This design was run with a modified .lib file in place of the original IHP SG13G2 PDK's. Gate delays, capacitances and power were changed (see the excerpt below), so these are not the results of the original IHP SG13G2. The PDK's .lef, .gds and wire RC files are unchanged.

## src/rtl/sdram_port_arbiter.sv

```systemverilog
// sdram_port_arbiter: shares one SDRAM controller burst port among three
// requesters. Grants are round-robin and held for a full 4-word line. Each
// burst is followed by a one-cycle release gap, and a watchdog aborts any
// burst that the controller does not finish.
module sdram_port_arbiter #(
  parameter int unsigned ADDR_W  = 24,
  parameter int unsigned TIMEOUT = 255
) (
  input  logic                clk,
  input  logic                rst,
  input  logic [2:0]          m_req,
  input  logic [2:0]          m_wren,
  input  logic [3*ADDR_W-1:0] m_address,
  input  logic [47:0]         m_to_mem,
  output logic [2:0]          m_ready,
  output logic [1:0]          m_offset,
  output logic                s_req,
  output logic                s_wren,
  output logic [ADDR_W-1:0]   s_address,
  output logic [15:0]         s_to_mem,
  input  logic                s_ready,
  input  logic [1:0]          s_offset,
  output logic [2:0]          grant,
  output logic                busy,
  output logic                err,
  input  logic                err_clr
);

  localparam int unsigned NREQ   = 3;
  localparam int unsigned DATA_W = 16;
  localparam int unsigned WD_W   = 8;
  localparam logic [WD_W-1:0] WD_LAST = WD_W'(TIMEOUT - 1);

  typedef enum logic [1:0] {
    IDLE    = 2'd0,
    BUSY    = 2'd1,
    RELEASE = 2'd2
  } state_e;

  state_e          state_q, state_d;
  logic [2:0]      grant_q, grant_d;
  logic [1:0]      last_q, last_d;
  logic [WD_W-1:0] wd_q, wd_d;
  logic            err_q, err_d;

  logic [1:0]      win_idx;
  logic [1:0]      cand;
  logic            final_word;

  assign final_word = s_ready && (s_offset == 2'd3);

  // Round-robin search starting after the last owner; nearest candidate wins.
  always_comb begin
    win_idx = last_q;
    cand    = 2'd0;
    for (int unsigned k = 3; k >= 1; k--) begin
      cand = 2'((32'(last_q) + k) % 32'd3);
      if (m_req[cand]) win_idx = cand;
    end
  end

  // State, grant, round-robin pointer, watchdog and error registers.
  always_ff @(posedge clk or posedge rst) begin
    if (rst) begin
      state_q <= IDLE;
      grant_q <= 3'b000;
      last_q  <= 2'd2;
      wd_q    <= '0;
      err_q   <= 1'b0;
    end else begin
      state_q <= state_d;
      grant_q <= grant_d;
      last_q  <= last_d;
      wd_q    <= wd_d;
      err_q   <= err_d;
    end
  end

  // Next-state logic: arbitrate in IDLE, run the burst with watchdog, then release.
  always_comb begin
    state_d = state_q;
    grant_d = grant_q;
    last_d  = last_q;
    wd_d    = wd_q;
    err_d   = err_clr ? 1'b0 : err_q;
    unique case (state_q)
      IDLE: begin
        if (|m_req) begin
          state_d = BUSY;
          grant_d = 3'b001 << win_idx;
          last_d  = win_idx;
          wd_d    = '0;
        end
      end
      BUSY: begin
        wd_d = wd_q + WD_W'(1);
        if (final_word) begin
          state_d = RELEASE;
          grant_d = 3'b000;
        end else if (wd_q == WD_LAST) begin
          // Controller stalled: abort; undelivered words are dropped.
          state_d = RELEASE;
          grant_d = 3'b000;
          err_d   = 1'b1;
        end
      end
      RELEASE: begin
        state_d = IDLE;
        grant_d = 3'b000;
      end
      default: begin
        state_d = IDLE;
        grant_d = 3'b000;
      end
    endcase
  end

  // Owner's request fields steered to the controller; zero when no burst is active.
  always_comb begin
    s_wren    = 1'b0;
    s_address = '0;
    s_to_mem  = '0;
    if (state_q == BUSY) begin
      for (int unsigned i = 0; i < NREQ; i++) begin
        if (grant_q[i]) begin
          s_wren    = m_wren[i];
          s_address = m_address[i*ADDR_W +: ADDR_W];
          s_to_mem  = m_to_mem[i*DATA_W +: DATA_W];
        end
      end
    end
  end

  assign s_req    = (state_q == BUSY);
  assign busy     = (state_q == BUSY);
  assign m_ready  = (state_q == BUSY) ? (grant_q & {3{s_ready}}) : 3'b000;
  assign m_offset = s_offset;
  assign grant    = grant_q;
  assign err      = err_q;

endmodule
```

## config.mk

```make
export PLATFORM = ihp-sg13g2
export DESIGN_NAME = sdram_port_arbiter
export DESIGN_NICKNAME = d
export VERILOG_FILES = /design/src/rtl/sdram_port_arbiter.sv
export SDC_FILE = /design/constraint.sdc
export NUM_CORES = 1
export LEC_CHECK = 0
export ABC_AREA = 0
export ABC_CLOCK_PERIOD_IN_PS = 1100
export BUFFER_PORTS_ARGS = -buffer_cell sg13g2_buf_2
export CORE_UTILIZATION = 29
export CTS_BUF_LIST = sg13g2_buf_8
export DETAILED_ROUTE_END_ITERATION = 8
export LIB_FILES = /design/modified/sg13g2_stdcell_typ_1p20V_25C.lib
export RECOVER_POWER = 100
export SLEW_MARGIN = 10
export SYNTH_ARGS = -nofsm -noshare
export SYNTH_HDL_FRONTEND = slang
export SYNTH_SLANG_ARGS = --single-unit
export TNS_END_PERCENT = 100
```

## constraint.sdc

```tcl
create_clock -name clk -period 1.1 [get_ports clk]
set_clock_uncertainty 0.2 [all_clocks]
set_input_delay 0.055 -clock clk [delete_from_list [all_inputs] [get_ports clk]]
set_output_delay 0.055 -clock clk [all_outputs]
set_load 0.005 [all_outputs]
```

## ihp-sg13g2_excerpts/config.mk

```make
# From ihp-sg13g2/config.mk (excerpt)
# A value set with ?= is a default, which the design's own settings replace.
export DONT_USE_CELLS += \
sg13g2_lgcp_1 \
sg13g2_sighold \
sg13g2_slgcp_1 \
sg13g2_dfrbp_2
export MIN_ROUTING_LAYER    ?= Metal2
export MAX_ROUTING_LAYER    ?= Metal5
```

## ihp-sg13g2_excerpts/tech.lef

```lef
# From ihp-sg13g2/lef/sg13g2_tech.lef (excerpt)
LAYER Metal1
  TYPE ROUTING ;
  DIRECTION HORIZONTAL ;
  PITCH 0.42 ;
  WIDTH 0.16 ;
END Metal1
LAYER Metal2
  TYPE ROUTING ;
  DIRECTION VERTICAL ;
  PITCH 0.48 ;
  WIDTH 0.20 ;
END Metal2
LAYER Metal3
  TYPE ROUTING ;
  DIRECTION HORIZONTAL ;
  PITCH 0.42 ;
  WIDTH 0.20 ;
END Metal3
LAYER Metal4
  TYPE ROUTING ;
  DIRECTION VERTICAL ;
  PITCH 0.48 ;
  WIDTH 0.20 ;
END Metal4
LAYER Metal5
  TYPE ROUTING ;
  DIRECTION HORIZONTAL ;
  PITCH 0.42 ;
  WIDTH 0.20 ;
END Metal5
# From ihp-sg13g2/lef/sg13g2_stdcell.lef (excerpt)
SITE CoreSite
  CLASS CORE ;
  SIZE 0.48 BY 3.78 ;
END CoreSite
```

## ihp-sg13g2_excerpts/setRC.tcl

```tcl
# From ihp-sg13g2/setRC.tcl (excerpt)
# kohm/um and pF/um, for estimates until the routed wires are extracted.
set_layer_rc -layer Metal2 -resistance 2.53519E-03 -capacitance 1.69121E-04
set_layer_rc -layer Metal3 -resistance 1.54329E-03 -capacitance 1.82832E-04
set_layer_rc -layer Metal4 -resistance 6.31424E-04 -capacitance 1.66454E-04
set_layer_rc -layer Metal5 -resistance 6.84051E-04 -capacitance 8.57431E-05
set_wire_rc -signal -resistance 2.07259E-03 -capacitance 1.73072E-04
set_wire_rc -clock -resistance 2.48603E-03 -capacitance 1.44812E-04
```

## ihp-sg13g2_excerpts/modified/cells.lib

```liberty
/* modified .lib: these are not the original PDK's values */
/* An excerpt, not the whole library; the values are the modified ones that the flow read. It holds,
   for a selection of cell families, the type with the most instances after synthesis (run 1). It
   also covers part of the worst setup path after layout (run 1). Some of that path's arcs have
   their delay table, with only the index points near the path's slews and loads. Of an arc's
   conditions, only those that set its delay on the path are kept. Further tables are examples, with
   their first few index points only. Everything else is left out. */
/* /design/modified/sg13g2_stdcell_typ_1p20V_25C.lib (modified) */
library (sg13g2_stdcell_typ_1p20V_25C) {
  delay_model : table_lookup;
  capacitive_load_unit (1,pf);
  leakage_power_unit : "1pW";
  time_unit : "1ns";
  voltage_unit : "1V";
  nom_voltage : 1.2;
  power_lut_template (POWER_7x7ds1) {
    variable_1 : input_transition_time;
    variable_2 : total_output_net_capacitance;
  }
  lu_table_template (TIMING_DELAY_7x7ds1) {
    variable_1 : input_net_transition;
    variable_2 : total_output_net_capacitance;
  }
  power_lut_template (passive_POWER_7x1ds1) {
    variable_1 : input_transition_time;
  }
  cell (sg13g2_a221oi_1) {
    area : 14.5152;
    cell_leakage_power : 243.098;
    pin (Y) {
      direction : "output";
      function : "!((A1*A2)+(B1*B2)+C1)";
      max_capacitance : 0.3;
      timing () {
        related_pin : "B1";
        timing_sense : negative_unate;
        timing_type : combinational;
        when : "(A1 * !A2 * B2 * !C1)";
        cell_fall (TIMING_DELAY_7x7ds1) {
          index_1 ("0.0186, 0.0966");
          index_2 ("0.001, 0.0234");
          values ( \
            "0.0374729, 0.115245", \
            "0.0633329, 0.149951" \
          );
        }
      }
      internal_power () {
        related_pin : "C1";
        rise_power (POWER_7x7ds1) {
          index_1 ("0.0186, 0.0966, 0.174");
          index_2 ("0.001, 0.0234, 0.039");
          values ( \
            "0.00261791, 0.0028374, 0.00283814", \
            "0.00251726, 0.00266953, 0.00269382", \
            "0.00261181, 0.002673, 0.00265202" \
          );
        }
      }
    }
    pin (A1) {
      direction : "input";
      capacitance : 0.00246224;
    }
    pin (A2) {
      direction : "input";
      capacitance : 0.00249205;
    }
    pin (B1) {
      direction : "input";
      capacitance : 0.00242736;
    }
    pin (B2) {
      direction : "input";
      capacitance : 0.00250709;
    }
    pin (C1) {
      direction : "input";
      capacitance : 0.0023704;
    }
  }
  cell (sg13g2_and3_1) {
    area : 12.7008;
    cell_leakage_power : 350.522;
    pin (X) {
      direction : "output";
      function : "(A*B*C)";
      max_capacitance : 0.3;
      timing () {
        related_pin : "A";
        timing_sense : positive_unate;
        timing_type : combinational;
        cell_rise (TIMING_DELAY_7x7ds1) {
          index_1 ("0.0186, 0.0966, 0.174");
          index_2 ("0.001, 0.0234");
          values ( \
            "0.0746173, 0.137372", \
            "0.101011, 0.164189", \
            "0.120225, 0.184677" \
          );
        }
      }
    }
    pin (A) {
      direction : "input";
      capacitance : 0.001775;
    }
    pin (B) {
      direction : "input";
      capacitance : 0.00176009;
    }
    pin (C) {
      direction : "input";
      capacitance : 0.00176574;
    }
  }
  cell (sg13g2_buf_1) {
    area : 7.2576;
    cell_leakage_power : 266.967;
    pin (X) {
      direction : "output";
      function : "A";
      max_capacitance : 0.3;
    }
    pin (A) {
      direction : "input";
      capacitance : 0.00185598;
    }
  }
  cell (sg13g2_buf_8) {
    area : 23.5872;
    pin (X) {
      direction : "output";
      function : "A";
      max_capacitance : 2.4;
      timing () {
        related_pin : "A";
        timing_sense : positive_unate;
        timing_type : combinational;
        cell_rise (TIMING_DELAY_7x7ds1) {
          index_1 ("0.0186, 0.0966");
          index_2 ("0.001, 0.1872, 0.312");
          values ( \
            "0.0687206, 0.158315, 0.212271", \
            "0.115225, 0.206265, 0.260038" \
          );
        }
      }
    }
    pin (A) {
      direction : "input";
      capacitance : 0.00702394;
    }
  }
  cell (sg13g2_dfrbpq_1) {
    area : 48.9888;
    cell_leakage_power : 1204.82;
    pin (Q) {
      direction : "output";
      function : "IQ";
      max_capacitance : 0.3;
      timing () {
        related_pin : "CLK";
        timing_sense : non_unate;
        timing_type : rising_edge;
        cell_rise (TIMING_DELAY_7x7ds1) {
          index_1 ("0.0186, 0.0966");
          index_2 ("0.001, 0.0234, 0.039");
          values ( \
            "0.154749, 0.21934, 0.262223", \
            "0.191944, 0.257105, 0.300103" \
          );
        }
      }
    }
    pin (CLK) {
      direction : "input";
      capacitance : 0.00202187;
      internal_power () {
        rise_power (passive_POWER_7x1ds1) {
          index_1 ("0.0186, 0.0966, 0.174");
          values ( \
            "0.00894791, 0.00863501, 0.00865639" \
          );
        }
      }
    }
    pin (D) {
      direction : "input";
      capacitance : 0.00103632;
    }
    pin (RESET_B) {
      direction : "input";
      capacitance : 0.00371326;
    }
    ff (IQ,IQN) {
      clear : "RESET_B'";
      clocked_on : "CLK";
      next_state : "D";
    }
  }
  cell (sg13g2_inv_1) {
    area : 5.4432;
    cell_leakage_power : 125.376;
    pin (Y) {
      direction : "output";
      function : "!(A)";
      max_capacitance : 0.3;
      timing () {
        related_pin : "A";
        timing_sense : negative_unate;
        timing_type : combinational;
        cell_rise (TIMING_DELAY_7x7ds1) {
          index_1 ("0.0186, 0.0966, 0.174");
          index_2 ("0.001, 0.0234");
          values ( \
            "0.0220042, 0.0908397", \
            "0.0426217, 0.136296", \
            "0.0529215, 0.172302" \
          );
        }
      }
    }
    pin (A) {
      direction : "input";
      capacitance : 0.00278143;
    }
  }
  cell (sg13g2_mux2_1) {
    area : 18.144;
    cell_leakage_power : 403.996;
    pin (X) {
      direction : "output";
      function : "(!S*A0)+(S*A1)";
      max_capacitance : 0.3;
      timing () {
        related_pin : "A0";
        timing_sense : positive_unate;
        timing_type : combinational;
        cell_rise (TIMING_DELAY_7x7ds1) {
          index_1 ("0.0186, 0.0966, 0.174");
          index_2 ("0.001, 0.0234");
          values ( \
            "0.0653205, 0.123709", \
            "0.0946831, 0.153347", \
            "0.114664, 0.174066" \
          );
        }
      }
    }
    pin (A0) {
      direction : "input";
      capacitance : 0.00241908;
    }
    pin (A1) {
      direction : "input";
      capacitance : 0.00250961;
    }
    pin (S) {
      direction : "input";
      capacitance : 0.00439377;
    }
  }
  cell (sg13g2_nand2_1) {
    area : 7.2576;
    cell_leakage_power : 125.931;
    pin (Y) {
      direction : "output";
      function : "!(A*B)";
      max_capacitance : 0.3;
      timing () {
        related_pin : "A";
        timing_sense : negative_unate;
        timing_type : combinational;
        cell_rise (TIMING_DELAY_7x7ds1) {
          index_1 ("0.0186, 0.0966, 0.174");
          index_2 ("0.001, 0.0234");
          values ( \
            "0.0261257, 0.0998893", \
            "0.0502614, 0.14894", \
            "0.0623062, 0.187804" \
          );
        }
      }
    }
    pin (A) {
      direction : "input";
      capacitance : 0.00222217;
    }
    pin (B) {
      direction : "input";
      capacitance : 0.00229315;
    }
  }
  cell (sg13g2_nor2b_2) {
    area : 12.7008;
    pin (Y) {
      direction : "output";
      function : "!(A+!B_N)";
      max_capacitance : 0.6;
      timing () {
        related_pin : "B_N";
        timing_sense : positive_unate;
        timing_type : combinational;
        cell_rise (TIMING_DELAY_7x7ds1) {
          index_1 ("0.0186, 0.0966, 0.174");
          index_2 ("0.001, 0.0468, 0.078");
          values ( \
            "0.0738439, 0.201143, 0.285553", \
            "0.109589, 0.236999, 0.321677", \
            "0.13332, 0.261476, 0.346121" \
          );
        }
      }
    }
    pin (A) {
      direction : "input";
      capacitance : 0.0058418;
    }
    pin (B_N) {
      direction : "input";
      capacitance : 0.00276088;
    }
  }
  cell (sg13g2_nor3_1) {
    area : 9.072;
    cell_leakage_power : 118.855;
    pin (Y) {
      direction : "output";
      function : "!(A+B+C)";
      max_capacitance : 0.3;
      internal_power () {
        related_pin : "C";
        rise_power (POWER_7x7ds1) {
          index_1 ("0.0186, 0.0966, 0.174");
          index_2 ("0.001, 0.0234");
          values ( \
            "0.00270408, 0.00300153", \
            "0.00258119, 0.00280624", \
            "0.0026884, 0.00275547" \
          );
        }
      }
    }
    pin (A) {
      direction : "input";
      capacitance : 0.00310131;
    }
    pin (B) {
      direction : "input";
      capacitance : 0.00311293;
    }
    pin (C) {
      direction : "input";
      capacitance : 0.00298572;
    }
  }
  cell (sg13g2_o21ai_1) {
    area : 9.072;
    cell_leakage_power : 197.558;
    pin (Y) {
      direction : "output";
      function : "!((A1+A2)*B1)";
      max_capacitance : 0.3;
      timing () {
        related_pin : "A1";
        timing_sense : negative_unate;
        timing_type : combinational;
        cell_rise (TIMING_DELAY_7x7ds1) {
          index_1 ("0.0186, 0.0966");
          index_2 ("0.001, 0.0234");
          values ( \
            "0.078873, 0.26388", \
            "0.112511, 0.302118" \
          );
        }
      }
    }
    pin (A1) {
      direction : "input";
      capacitance : 0.00340527;
    }
    pin (A2) {
      direction : "input";
      capacitance : 0.00337401;
    }
    pin (B1) {
      direction : "input";
      capacitance : 0.00324173;
    }
  }
  cell (sg13g2_or2_1) {
    area : 9.072;
    cell_leakage_power : 271.152;
    pin (X) {
      direction : "output";
      function : "(A+B)";
      max_capacitance : 0.3;
      timing () {
        related_pin : "A";
        timing_sense : positive_unate;
        timing_type : combinational;
        cell_rise (TIMING_DELAY_7x7ds1) {
          index_1 ("0.0186, 0.0966, 0.174");
          index_2 ("0.001, 0.0234");
          values ( \
            "0.0586214, 0.127235", \
            "0.0972716, 0.166429", \
            "0.122197, 0.192259" \
          );
        }
      }
    }
    pin (A) {
      direction : "input";
      capacitance : 0.00219719;
    }
    pin (B) {
      direction : "input";
      capacitance : 0.00204444;
    }
  }
  cell (sg13g2_xnor2_1) {
    area : 14.5152;
    cell_leakage_power : 340.842;
    pin (Y) {
      direction : "output";
      function : "!(A^B)";
      max_capacitance : 0.3;
      timing () {
        related_pin : "A";
        timing_sense : non_unate;
        timing_type : combinational;
        cell_rise (TIMING_DELAY_7x7ds1) {
          index_1 ("0.0186, 0.0966");
          index_2 ("0.001, 0.0234");
          values ( \
            "0.0451488, 0.154724", \
            "0.0680084, 0.181424" \
          );
        }
      }
    }
    pin (A) {
      direction : "input";
      capacitance : 0.00460987;
    }
    pin (B) {
      direction : "input";
      capacitance : 0.00417241;
    }
  }
}
```

(results with the modified .lib)
# Use of the excerpt's cells after synthesis (run 1)
# synth_cell_usage
cell	count	total_area_um2
nor3_1	47	426.4
a221oi_1	42	609.6
buf_1	25	181.4
dfrbpq_1	16	783.8
o21ai_1	12	108.9
inv_1	7	38.1
nand2_1	6	43.5
and3_1	4	50.8
xnor2_1	3	43.5
buf_8	1	23.6
mux2_1	1	18.1
or2_1	1	9.1
other types (15)	84	805.6
total	249	3142.5

# Cell delays on the worst setup path of the routed design (run 1)
# Extracted parasitics: loads include the wires, and delays are computed at the effective capacitance, not at the whole load.
# layout_launch
path_kind	register -> output
launch_clock_arrival_ns	0.1651
# layout_path_arcs
cell	arc	edge_in_out	input_wire_delay_ns	input_slew_ns	load_cap_pF	cell_delay_ns
dfrbpq_1	CLK to Q	rise to rise	0.0000	0.0272	0.0078	0.1783
nor2b_2	B_N to Y	rise to rise	0.0001	0.0412	0.0116	0.1136
buf_8	A to X	rise to rise	0.0001	0.0628	0.0539	0.1203
buf_8	A to X	rise to rise	0.0005	0.0494	0.0272	0.0997
a221oi_1	B1 to Y	rise to fall	0.0001	0.0341	0.0084	0.0690
nor3_2	B to Y	fall to rise	0.0001	0.0808	0.0058	0.0995
buf_2	A to X	rise to rise	0.0001	0.0720	0.0081	0.1140
# layout_capture
arrival_ns	0.9606
required_time_ns	0.8450
slack_ns	-0.1156

(results with the modified .lib)
==> results.rst, run 1 <==
.. list-table::
   :header-rows: 1

   * - Metric
     - Value
   * - Unrepaired setup endpoints after global routing
     - yes
   * - Critical path, cell by cell
     - nor2b_2, buf_8, buf_8, a221oi_1, nor3_2, buf_2
   * - Pre-CTS setup slack
     - -118.9 ps
   * - Routed wire length per instance
     - 27.46 um
   * - Via density per instance
     - 5.699
   * - #FFs+latches synth
     - 16
   * - Filler instances
     - 595
   * - # IOs
     - 184
   * - CP Launch Type
     - register
   * - IR drop worst, VDD
     - 13.21 mV
   * - TritonCTS buffer count
     - 5
   * - Area of the die
     - 19,350 um^2
   * - Number of max-fanout violations in the final report
     - 0
   * - Max FO, Critical Path
     - 7
   * - Number of global-route vias before repair
     - approximately 2,800
   * - Final number of max-transition violations
     - 0
   * - Total track usage
     - 9.028%
   * - Library cell contributing the largest single delay on the critical path
     - sg13g2_dfrbpq_1
   * - Net count after synthesis
     - 381
   * - Antenna violations before repair
     - 0
   * - Area of the core
     - around 11,000 um^2
   * - Maximum level of the CTS H-tree
     - 2
   * - Vias
     - approximately 2,800
   * - Standby leakage power
     - between 400 and 500 nW
   * - Post-synth top area share
     - 24.94%
   * - Violated checks
     - negative setup slack
   * - Min Clock Period, post-route
     - 1216 ps
   * - Reg clk slew, reported paths
     - roughly 30 ps
   * - Fraction of layout cells with a size suffix above 1
     - between 50% and 60%
   * - First-pass GRT wire length
     - 19,730 um
   * - Tightest Pin Transition
     - 249.5 ps
   * - TritonCTS clock tree
     - done
   * - Wire length after detailed routing
     - between 10,000 and 15,000 um
   * - Metal3 routed WL
     - 4935 um
   * - Initial DRC count
     - 194
   * - Synth warn
     - 1
   * - Power per cell area
     - 991.4 nW/um^2
   * - Mean area per synthesized cell
     - roughly 13 um^2
   * - Final nets
     - 629
   * - Worst Hold Class
     - input port to async pin
   * - Post-Synthesis Cell Area
     - between 3000 and 4000 um^2
   * - Worst endpoint required time
     - roughly 840 ps
   * - Metal4 wire length
     - between 300 and 400 um
   * - Area growth syn-to-layout
     - 99.31%
   * - Achievable Freq
     - 0.8226 GHz
   * - Critical path arrival
     - 960 ps
   * - Final setup violating endpoints
     - 56
   * - Post-route non-filler standard cell count
     - 495
   * - Largest net degree at the start of global routing
     - 9
   * - Gate family responsible for the most delay along the worst path
     - buffers and inverters
   * - Setup slack of the worst register-to-register path
     - -60 ps
   * - Number of max-capacitance violations reported
     - 0
   * - Max clock buf depth
     - 2
   * - Count of unresolved DRC violations after routing
     - 0
   * - Outcome
     - finished, violations left
   * - WL Metal2
     - between 8000 and 9000 um
   * - Worst setup EP type
     - output port
   * - Delay of the slowest cell on the worst path
     - around 180 ps
   * - Weighted congestion at the end of routability-driven global placement
     - 0.5744
   * - Cell mode on critical path
     - sg13g2_buf_8
   * - Post-Place Cells
     - approximately 470
   * - Biggest area consumer among synthesized cells
     - sg13g2_dfrbpq_1
   * - Main area contributors after synthesis
     - sg13g2_dfrbpq_1, sg13g2_a221oi_1, sg13g2_nor3_1
   * - Worst relative slew slack
     - 90.05%
   * - Final clock period utilization by the worst path
     - 110.5%
   * - Insertion delay of the later-clocked pin in the worst-skew pair
     - 170 ps
   * - Setup Crit Path Kind
     - register to output port
   * - Estimated wirelength of the detail-placed design
     - roughly 11,000 um
   * - Remaining Overflow, GRT
     - 0
   * - Width of the die
     - 139.1 um
   * - Final worst setup slack
     - -115.6 ps
   * - Tap cell count
     - 0
   * - Clock sinks
     - 16
   * - Port bufs
     - approximately 180
   * - Ant. Diodes
     - 0
   * - Starting Density
     - approximately 30%
   * - Site Rows
     - 27
   * - Cell count after synthesis
     - 249
   * - Height of the die
     - 139.1 um
   * - Unique cell type count in the Yosys netlist
     - 27
   * - Part of the Yosys area used for sequential elements
     - between 20% and 30%
   * - Buf+Inv Stages, Crit Path
     - 3
   * - Root Buffer Master
     - sg13g2_buf_8
   * - Number of endpoints with negative hold slack in the final report
     - 0
   * - Final antenna-violating net count
     - 0
   * - Router iterations before antenna repair
     - 4
-- metal layers --
metal   vias up  part of all wire (%)  global-route usage (%)
Metal5        -                     0                       0
Metal4        0                   2.5                       0
Metal3       65                    36                   11.54
Metal2     1303                    61                   26.51
Metal1     1453                     -                       -
-- cells by family (layout without fill, tap and decap cells) --
family	after synthesis	count (layout)	share of synthesized area, %
AND/OR/NAND/NOR	129	129	37.99
AO/OA/AOI/OAI	64	64	26.27
buffers and inverters	36	282	8.834
flip-flops	16	16	24.94
XOR/XNOR	3	3	1.386
multiplexers	1	1	0.5774
-- cell usage in the layout, fill, tap and decap left out --
cell type / count
sg13g2_dlygate4sd3_1: 2
sg13g2_nor3_1: 6
sg13g2_nand2b_1: 3
sg13g2_nor2_2: 1
sg13g2_buf_8: 20
sg13g2_nand4_1: 2
sg13g2_a21oi_1: 5
sg13g2_nand2b_2: 1
sg13g2_buf_16: 7
sg13g2_xnor2_1: 3
sg13g2_and2_1: 3
sg13g2_buf_1: 39
sg13g2_nand2_1: 5
sg13g2_inv_4: 1
sg13g2_a221oi_1: 42
sg13g2_mux2_1: 1
sg13g2_a21o_1: 4
sg13g2_nor4_1: 1
sg13g2_or2_1: 1
sg13g2_and3_1: 4
sg13g2_nor2b_1: 38
sg13g2_dfrbpq_1: 12
sg13g2_nand3b_1: 1
sg13g2_nor4_2: 2
sg13g2_inv_1: 7
sg13g2_a22oi_1: 1
sg13g2_nor2b_2: 7
sg13g2_nand2_2: 1
sg13g2_buf_2: 204
sg13g2_and4_1: 3
sg13g2_o21ai_1: 12
sg13g2_nand3_1: 5
sg13g2_buf_4: 2
sg13g2_nor2_1: 4
sg13g2_dfrbpq_2: 4
sg13g2_nor3_2: 41
-- area by class of cell --
cell class	instances	area (um^2)	area share (%)
flip-flops and latches	16	791.1	12.63
inverters	8	48.99	0.7822
multi-input cells	197	2439	38.93
clock buffers	5	117.9	1.883
repair buffers	269	2867	45.77
-- state kept, by name, summed over array words and instances (netlist names) --
signal and cells:
wd_q 8, state_q 2, last_q 2, grant 3, err 1
-- worst paths after layout --
| check | from | endpoint | cells after the start |
|---|---|---|---|
| min in group clk | m_req[0] | grant[0]$_DFFE_PP0P_ | 4 |
| worst min register to register | wd_q[6]$_DFFE_PP0P_ | wd_q[6]$_DFFE_PP0P_ | 2 |
| max in group asynchronous | rst | wd_q[1]$_DFFE_PP0P_ | 3 |
| worst max-delay path | grant[0]$_DFFE_PP0P_ | s_address[14] | 6 |
| worst min-delay path | rst | last_q[1]$_DFFE_PP1P_ | 2 |
| worst max register to register | state_q[1]$_DFFE_PP0P_ | wd_q[7]$_DFFE_PP0P_ | 5 |
-- through the flow --
step	util [%]	area [um^2]	setup TNS [ps]	power (mW)	hold WS (ps)
floorplan	-	3146	0	2.476	-38.40
global placement	48.39	5120	-1075	4.128	63.80
detailed placement	48.39	5120	-2620	4.163	67.33
CTS	57.08	6040	-6234	5.824	38.92
global route	59.19	6263	-7991	6.601	52.18
finish	59.19	6263	-4193	6.209	39.35
-- report_power, final --
part / switching, mW / total (mW) / internal (mW)
clock: 0.135 / 0.511 / 0.376
sequential: 0.0963 / 0.933 / 0.836
combinational: 2.00 / 4.77 / 2.77
total: 2.23 / 6.21 / 3.98
-- Yosys cell counts --
library cell and n:
sg13g2_inv_4 1, sg13g2_nor2_1 5, sg13g2_a221oi_1 42, sg13g2_and2_1 3
sg13g2_nand3b_1 1, sg13g2_nor2b_1 45, sg13g2_a21oi_1 5, sg13g2_nand2_1 6
sg13g2_a21o_1 4, sg13g2_nand2b_1 4, sg13g2_nand3_1 5, sg13g2_xnor2_1 3
sg13g2_nor3_1 47, sg13g2_nand4_1 2, sg13g2_buf_2 1, sg13g2_and3_1 4
sg13g2_buf_1 25, sg13g2_or2_1 1, sg13g2_buf_4 1, sg13g2_o21ai_1 12
sg13g2_nor4_1 3, sg13g2_buf_8 1, sg13g2_inv_1 7, sg13g2_a22oi_1 1
sg13g2_dfrbpq_1 16, sg13g2_and4_1 3, sg13g2_mux2_1 1
-- repair_timing --
item / CTS / global route
setup endpoints to repair: 53 / 62
hold buffers: 2 / 0
gates resized for setup: 88 / 27
gates cloned: 0 / 0
setup buffers: 8 / 11
pin swaps: 39 / 8
hold endpoints to repair: 2 / 0
Note: power is estimated with default switching activity, not from simulation.
==> run 2: changes to the inputs <==
Settings changed: CORE_ASPECT_RATIO set to 1.1.
(results with the modified .lib)
==> results.rst, run 2 (same netlist as run 1, synthesis figures left out) <==
.. list-table::
   :header-rows: 1

   * - Metric
     - Value
   * - Area of the die
     - approximately 19,000 um^2
   * - Buf+Inv Stages, Crit Path
     - 4
   * - Height of the die
     - 144.2 um
   * - Placed cell area
     - approximately 5200 um^2
   * - Tightest Pin Transition
     - 280.7 ps
   * - Post-Place Cells
     - 480
   * - WL Metal2
     - between 8000 and 9000 um
   * - Routed wire length per instance
     - ~27 um
   * - Unrepaired setup endpoints after global routing
     - yes
   * - Register with the most flip-flops
     - wd_q
   * - Via density per instance
     - around 5.8
   * - Internal power contribution
     - roughly 4.7 mW
   * - Initial DRC count
     - 178
   * - Setup Crit Path Kind
     - register to output port
   * - Site Rows
     - 28
   * - Max FO, Critical Path
     - 7
   * - Violated checks
     - negative setup slack
   * - Insertion delay of the later-clocked pin in the worst-skew pair
     - between 150 and 200 ps
   * - Total net switching power
     - 2.303 mW
   * - Clock power share
     - 7.3%
   * - Number of max-fanout violations in the final report
     - 0
   * - Switching Fraction
     - 33.09%
   * - Outcome
     - finished, violations left
   * - Area occupied by multi-input gates
     - 2424 um^2
   * - Post-route non-filler standard cell count
     - 503
   * - Vias
     - about 2,900
   * - Worst endpoint required time
     - roughly 840 ps
   * - First-pass GRT wire length
     - 19,800 um
   * - Clock sinks
     - 16
   * - Starting Density
     - 30.03%
   * - Fraction of layout cells with a size suffix above 1
     - 57.85%
   * - Filler instances
     - between 500 and 600
   * - Combinational fraction of design power
     - 79.3%
   * - Final clock period utilization by the worst path
     - 114.0%
   * - Final setup violating endpoints
     - ~60
   * - Power per cell area
     - about 1000 nW/um^2
   * - Reg area
     - approximately 790 um^2
   * - Count of unresolved DRC violations after routing
     - 0
   * - Total power
     - 6.960 mW
   * - Root Buffer Master
     - sg13g2_buf_8
   * - Antenna violations before repair
     - 0
   * - Worst relative slew slack
     - 88.80%
   * - Metal4 wire length
     - a little over 600 um
   * - Critical path, cell by cell
     - buf_4, buf_8, buf_1, a221oi_1, nor3_2, buf_2
   * - Layout Utilization
     - 64.23%
   * - Worst setup EP type
     - output port
   * - Final worst setup slack
     - -153.6 ps
   * - Total track usage
     - 9.021%
   * - Number of max-capacitance violations reported
     - 0
   * - Port bufs
     - 183
   * - Critical path arrival
     - 1000 ps
   * - Estimated wirelength of the detail-placed design
     - 10,910 um
   * - Gate family responsible for the most delay along the worst path
     - buffers and inverters
   * - Delay of the slowest cell on the worst path
     - approximately 180 ps
   * - Tap cell count
     - 0
   * - Final antenna-violating net count
     - 0
   * - Weighted congestion at the end of routability-driven global placement
     - 0.5592
   * - Standby leakage power
     - 485.9 nW
   * - Ant. Diodes
     - 0
   * - Final number of max-transition violations
     - 0
   * - Wire length after detailed routing
     - roughly 14,000 um
   * - CP Launch Type
     - register
   * - Min Clock Period, post-route
     - 1254 ps
   * - Final Cell Area
     - 6722 um^2
   * - Maximum level of the CTS H-tree
     - 2
   * - Largest net degree at the start of global routing
     - 9
   * - Most common cell after layout, fill and taps aside
     - sg13g2_buf_2
   * - Area growth syn-to-layout
     - 113.9%
   * - Number of endpoints with negative hold slack in the final report
     - 0
   * - Final nets
     - 637
   * - Max clock buf depth
     - 2
   * - Share of power burned in registers
     - 13.3%
   * - Router iterations before antenna repair
     - 4
   * - Width of the die
     - 134.3 um
   * - TritonCTS clock tree
     - done
   * - Worst Hold Class
     - input port to async pin
   * - Library cell contributing the largest single delay on the critical path
     - sg13g2_dfrbpq_2
   * - Remaining Overflow, GRT
     - 0
   * - Largest register FFs
     - 8
   * - Number of global-route vias before repair
     - approximately 2,800
   * - # IOs
     - approximately 180
   * - Sum of negative setup slack
     - -6506 ps
   * - Area of the core
     - 10,470 um^2
   * - Reg clk slew, reported paths
     - roughly 30 ps
   * - Top layer in use
     - Metal4
   * - Metal3 routed WL
     - 5002 um
   * - IR drop worst, VDD
     - 8.707 mV
   * - Highest-count cells in the layout ignoring fill and taps
     - sg13g2_buf_2, sg13g2_a221oi_1, sg13g2_buf_1, sg13g2_nor2b_1, sg13g2_nor3_2
   * - TritonCTS buffer count
     - 5
   * - Achievable Freq
     - about 0.80 GHz
==> run 2: final timing paths <==
| path | to | cells after the start | startpoint | slack, ps |
|---|---|---|---|---|
| max | s_to_mem[9] | 6 | grant[1]$_DFFE_PP0P_ | -150 |
| min | last_q[0]$_DFFE_PP0P_ | 2 | rst | 20 |
| max reg2reg | wd_q[3]$_DFFE_PP0P_ | 8 | state_q[0]$_DFFE_PP0P_ | -150 |
| min reg2reg | err$_DFF_PP0_ | 2 | err$_DFF_PP0_ | 100 |
| max in group asynchronous | err$_DFF_PP0_ | 3 | rst | 420 |
| min in group clk | grant[0]$_DFFE_PP0P_ | 3 | m_req[2] | 20 |
==> run 2: cell type report <==
type	count	area share, %
timing repair buffer	277	49.61
clock buffer	5	1.754
sequential	16	11.74
multi-input combinational	197	36.06
inverter	8	0.8367
==> run 2: through the flow <==
stage	hold slack (ps)	setup slack, ps
after floorplan	-38.40	5.799
after global placement	65.16	-68.12
after detailed placement	69.44	-98.20
after CTS	14.33	-126.1
after global routing	26.47	-216.6
final	18.38	-153.6
==> run 2: power groups by stage <==
| stage | clock network, mW | logic (mW) | registers [mW] |
|---|---|---|---|
| after CTS | 0.517 | 4.96 | 0.931 |
| final | 0.509 | 5.52 | 0.928 |
| after global placement | 0 | 3.23 | 0.912 |
| after floorplan | 0 | 1.57 | 0.907 |
| after global routing | 0.545 | 5.90 | 0.947 |
| after detailed placement | 0 | 3.26 | 0.918 |
==> run 2: metal layers <==
layer   GRT usage (%)  vias up
Metal5              0        -
Metal4         0.3270        0
Metal3          11.72      118
Metal2          25.50     1336
Metal1              -     1474
==> run 2: what timing repair did <==
item	4_1_cts	5_1_grt
setup buffers	10	5
hold buffers	3	0
pin swaps	32	25
endpoints found under the hold margin	4	0
setup endpoints to repair	50	60
resized for setup	113	31
==> run 3: changes to the inputs <==
Settings changed: ABC_CLOCK_PERIOD_IN_PS 1100 to 1400, BUFFER_PORTS_ARGS -buffer_cell sg13g2_buf_2 to not set, CORE_UTILIZATION 29 to 52, DONT_BUFFER_PORTS set to 1, PLACE_DENSITY set to 0.68.
Clock period 1.1 ns to 1.4 ns, I/O delays scaled along.
(results with the modified .lib)
==> results.rst, run 3 (same netlist as run 1, synthesis figures left out) <==
.. list-table::
   :header-rows: 1

   * - Metric
     - Value
   * - Number of endpoints with negative hold slack in the final report
     - 1
   * - Area of the core
     - 5830 um^2
   * - Min Clock Period, post-route
     - 1337 ps
   * - Standby leakage power
     - 211.0 nW
   * - Max clock buf depth
     - 2
   * - Final setup violating endpoints
     - 0
   * - Metal3 routed WL
     - 4359 um
   * - Total track usage
     - 10.26%
   * - WL Metal2
     - between 5000 and 6000 um
   * - Area growth syn-to-layout
     - 15.82%
   * - Register with the most flip-flops
     - wd_q
   * - Worst setup startpoint
     - last_q[1]$_DFFE_PP1P_
   * - Largest register FFs
     - 8
   * - Wire length after detailed routing
     - 9927 um
   * - Most common cell after layout, fill and taps aside
     - sg13g2_nor2b_1
   * - Via density per instance
     - 7.415
   * - Metal3 Usage GRT
     - 15.87%
   * - Estimated wirelength of the detail-placed design
     - 8382 um
   * - First-pass GRT wire length
     - 14,770 um
   * - Clock sinks
     - 16
   * - Final antenna-violating net count
     - 0
   * - Outcome
     - finished, violations left
   * - Combinational fraction of design power
     - 61.5%
   * - Post-route non-filler standard cell count
     - 284
   * - Global-route Metal2 utilization
     - around a quarter
   * - Tap cell count
     - 0
   * - Final clock period utilization by the worst path
     - 95.49%
   * - Site Rows
     - 21
   * - Initial DRC count
     - approximately 160
   * - Startpoint of the worst register-to-register path
     - last_q[1]$_DFFE_PP1P_
   * - Placed cell area
     - 3264 um^2
   * - Filler instances
     - 344
   * - Ant. Diodes
     - 0
   * - Post-Place Cells
     - 269
   * - Root Buffer Master
     - sg13g2_buf_8
   * - Worst reg-to-reg path cell count
     - 5
   * - Termination of the worst setup path
     - last_q[0]$_DFFE_PP0P_
   * - Largest net degree at the start of global routing
     - 9
   * - Metal4 track demand over resource
     - 0%
   * - Height of the die
     - about 120 um
   * - Critical path arrival
     - around 1200 ps
   * - Worst Hold Class
     - input port to register
   * - Worst endpoint required time
     - roughly 1300 ps
   * - Router iterations before antenna repair
     - 4
   * - Weighted congestion at the end of routability-driven global placement
     - 0.6151
   * - Internal power contribution
     - 1.698 mW
   * - Achievable Freq
     - 0.7480 GHz
   * - Number of max-capacitance violations reported
     - 0
   * - Start point of the worst hold path
     - m_req[0]
   * - IR drop worst, VDD
     - 3.839 mV
   * - Port bufs
     - 0
   * - Peak-usage layer in the global routing report
     - Metal2
   * - Final Cell Area
     - 3640 um^2
   * - Number of global-route vias before repair
     - approximately 2,000
   * - Hold Path Stages
     - 3
   * - Power per cell area
     - slightly above 800 nW/um^2
   * - Share of power burned in registers
     - 25.2%
   * - Routed wire length per instance
     - about 35 um
   * - Buffers inserted during post-CTS setup optimization
     - 0
   * - Number of max-fanout violations in the final report
     - 0
   * - Unrepaired setup endpoints after global routing
     - no
   * - Worst setup EP type
     - register
   * - Final number of max-transition violations
     - 0
   * - Switching Fraction
     - between 40% and 50%
   * - Clock power share
     - between 10% and 20%
   * - Sum of negative setup slack
     - 0 ps
   * - # IOs
     - about 180
   * - Violated checks
     - negative hold slack
   * - TritonCTS buffer count
     - 5
   * - Reg clk slew, reported paths
     - roughly 30 ps
   * - Insertion delay of the later-clocked pin in the worst-skew pair
     - between 150 and 200 ps
   * - CP Launch Type
     - register
   * - Highest-count cells in the layout ignoring fill and taps
     - sg13g2_nor2b_1, sg13g2_a221oi_1, sg13g2_buf_1, sg13g2_nor3_1, sg13g2_dfrbpq_1
   * - Worst reg2reg endpoint
     - last_q[0]$_DFFE_PP0P_
   * - TritonCTS clock tree
     - done
   * - Vias
     - 2,106
   * - Starting Density
     - 53.91%
   * - Max FO, Critical Path
     - 5
   * - Metal4 wire length
     - 218 um
   * - Width of the die
     - 109.1 um
   * - Antenna violations before repair
     - 0
   * - Maximum level of the CTS H-tree
     - 2
   * - Total net switching power
     - approximately 1.3 mW
   * - Tightest Pin Transition
     - 232.0 ps
   * - Count of unresolved DRC violations after routing
     - 0
   * - Hold Worst Slack
     - -3.811 ps
   * - Setup Crit Path Kind
     - register to register
   * - Worst relative slew slack
     - 90.75%
   * - Setup slack of the worst register-to-register path
     - 60 ps
   * - Final nets
     - 418
   * - Area of the die
     - 12,720 um^2
   * - Remaining Overflow, GRT
     - 0
   * - Fraction of layout cells with a size suffix above 1
     - 9.155%
run 3: stage by stage:
| step | hold WS (ps) | setup WS (ps) | utilization (%) | total power, mW |
|---|---|---|---|---|
| floorplan | -8.396 | 267.8 | - | 1.943 |
| global placement | -59.96 | 159.2 | 55.99 | 2.391 |
| detailed placement | -59.96 | 132.3 | 55.99 | 2.422 |
| global route | 3.912 | 2.316 | 62.43 | 3.210 |
| finish | -3.811 | 63.18 | 62.43 | 2.965 |
| CTS | -47.94 | 9.667 | 60.75 | 2.881 |
run 3: how the worst min path moves through the flow:
stage / endpoint / slack (ps)
after floorplan: m_ready[0] / -8
after global placement: m_offset[1] / -60
after detailed placement: m_offset[1] / -60
after CTS: grant[0]$_DFFE_PP0P_ / -50
after global routing: m_ready[0] / 4
final: grant[1]$_DFFE_PP0P_ / -4
run 3: critical path, cell delays in order (launching register included):
cell and delay (ps):
sg13g2_dfrbpq_1 210, sg13g2_nand2_1 90, sg13g2_or2_1 110, sg13g2_and4_1 80
sg13g2_dlygate4sd3_1 460, sg13g2_a21o_1 90
run 3: power groups by stage:
stage	clock network (mW)	logic (mW)	registers, mW
after global routing	0.422	2.02	0.764
final	0.395	1.82	0.747
after CTS	0.404	1.73	0.743
after floorplan	0	1.23	0.713
after global placement	0	1.65	0.746
after detailed placement	0	1.67	0.748
run 3: per-layer routing:
metal / vias up / part of all wire, %
Metal4: 0 / 2.2
Metal2: 1019 / 54
Metal3: 60 / 44
Metal5: - / 0
Metal1: 1027 / -
run 3: area by class of cell:
cell class              instances  area [um^2]  area share (%)
repair buffers                 58        535.2           14.71
clock buffers                   5        117.9           3.240
inverters                       8        43.55           1.196
flip-flops and latches         16        783.8           21.54
multi-input cells             197         2159           59.32
run 3: repair_timing:
item | 4_1_cts | 5_1_grt
hold buffers | 9 | 1
endpoints found under the setup margin | 26 | 41
gates resized for setup | 7 | 18
endpoints found under the hold margin | 14 | 3
cloned | 0 | 0
pin swaps | 0 | 0
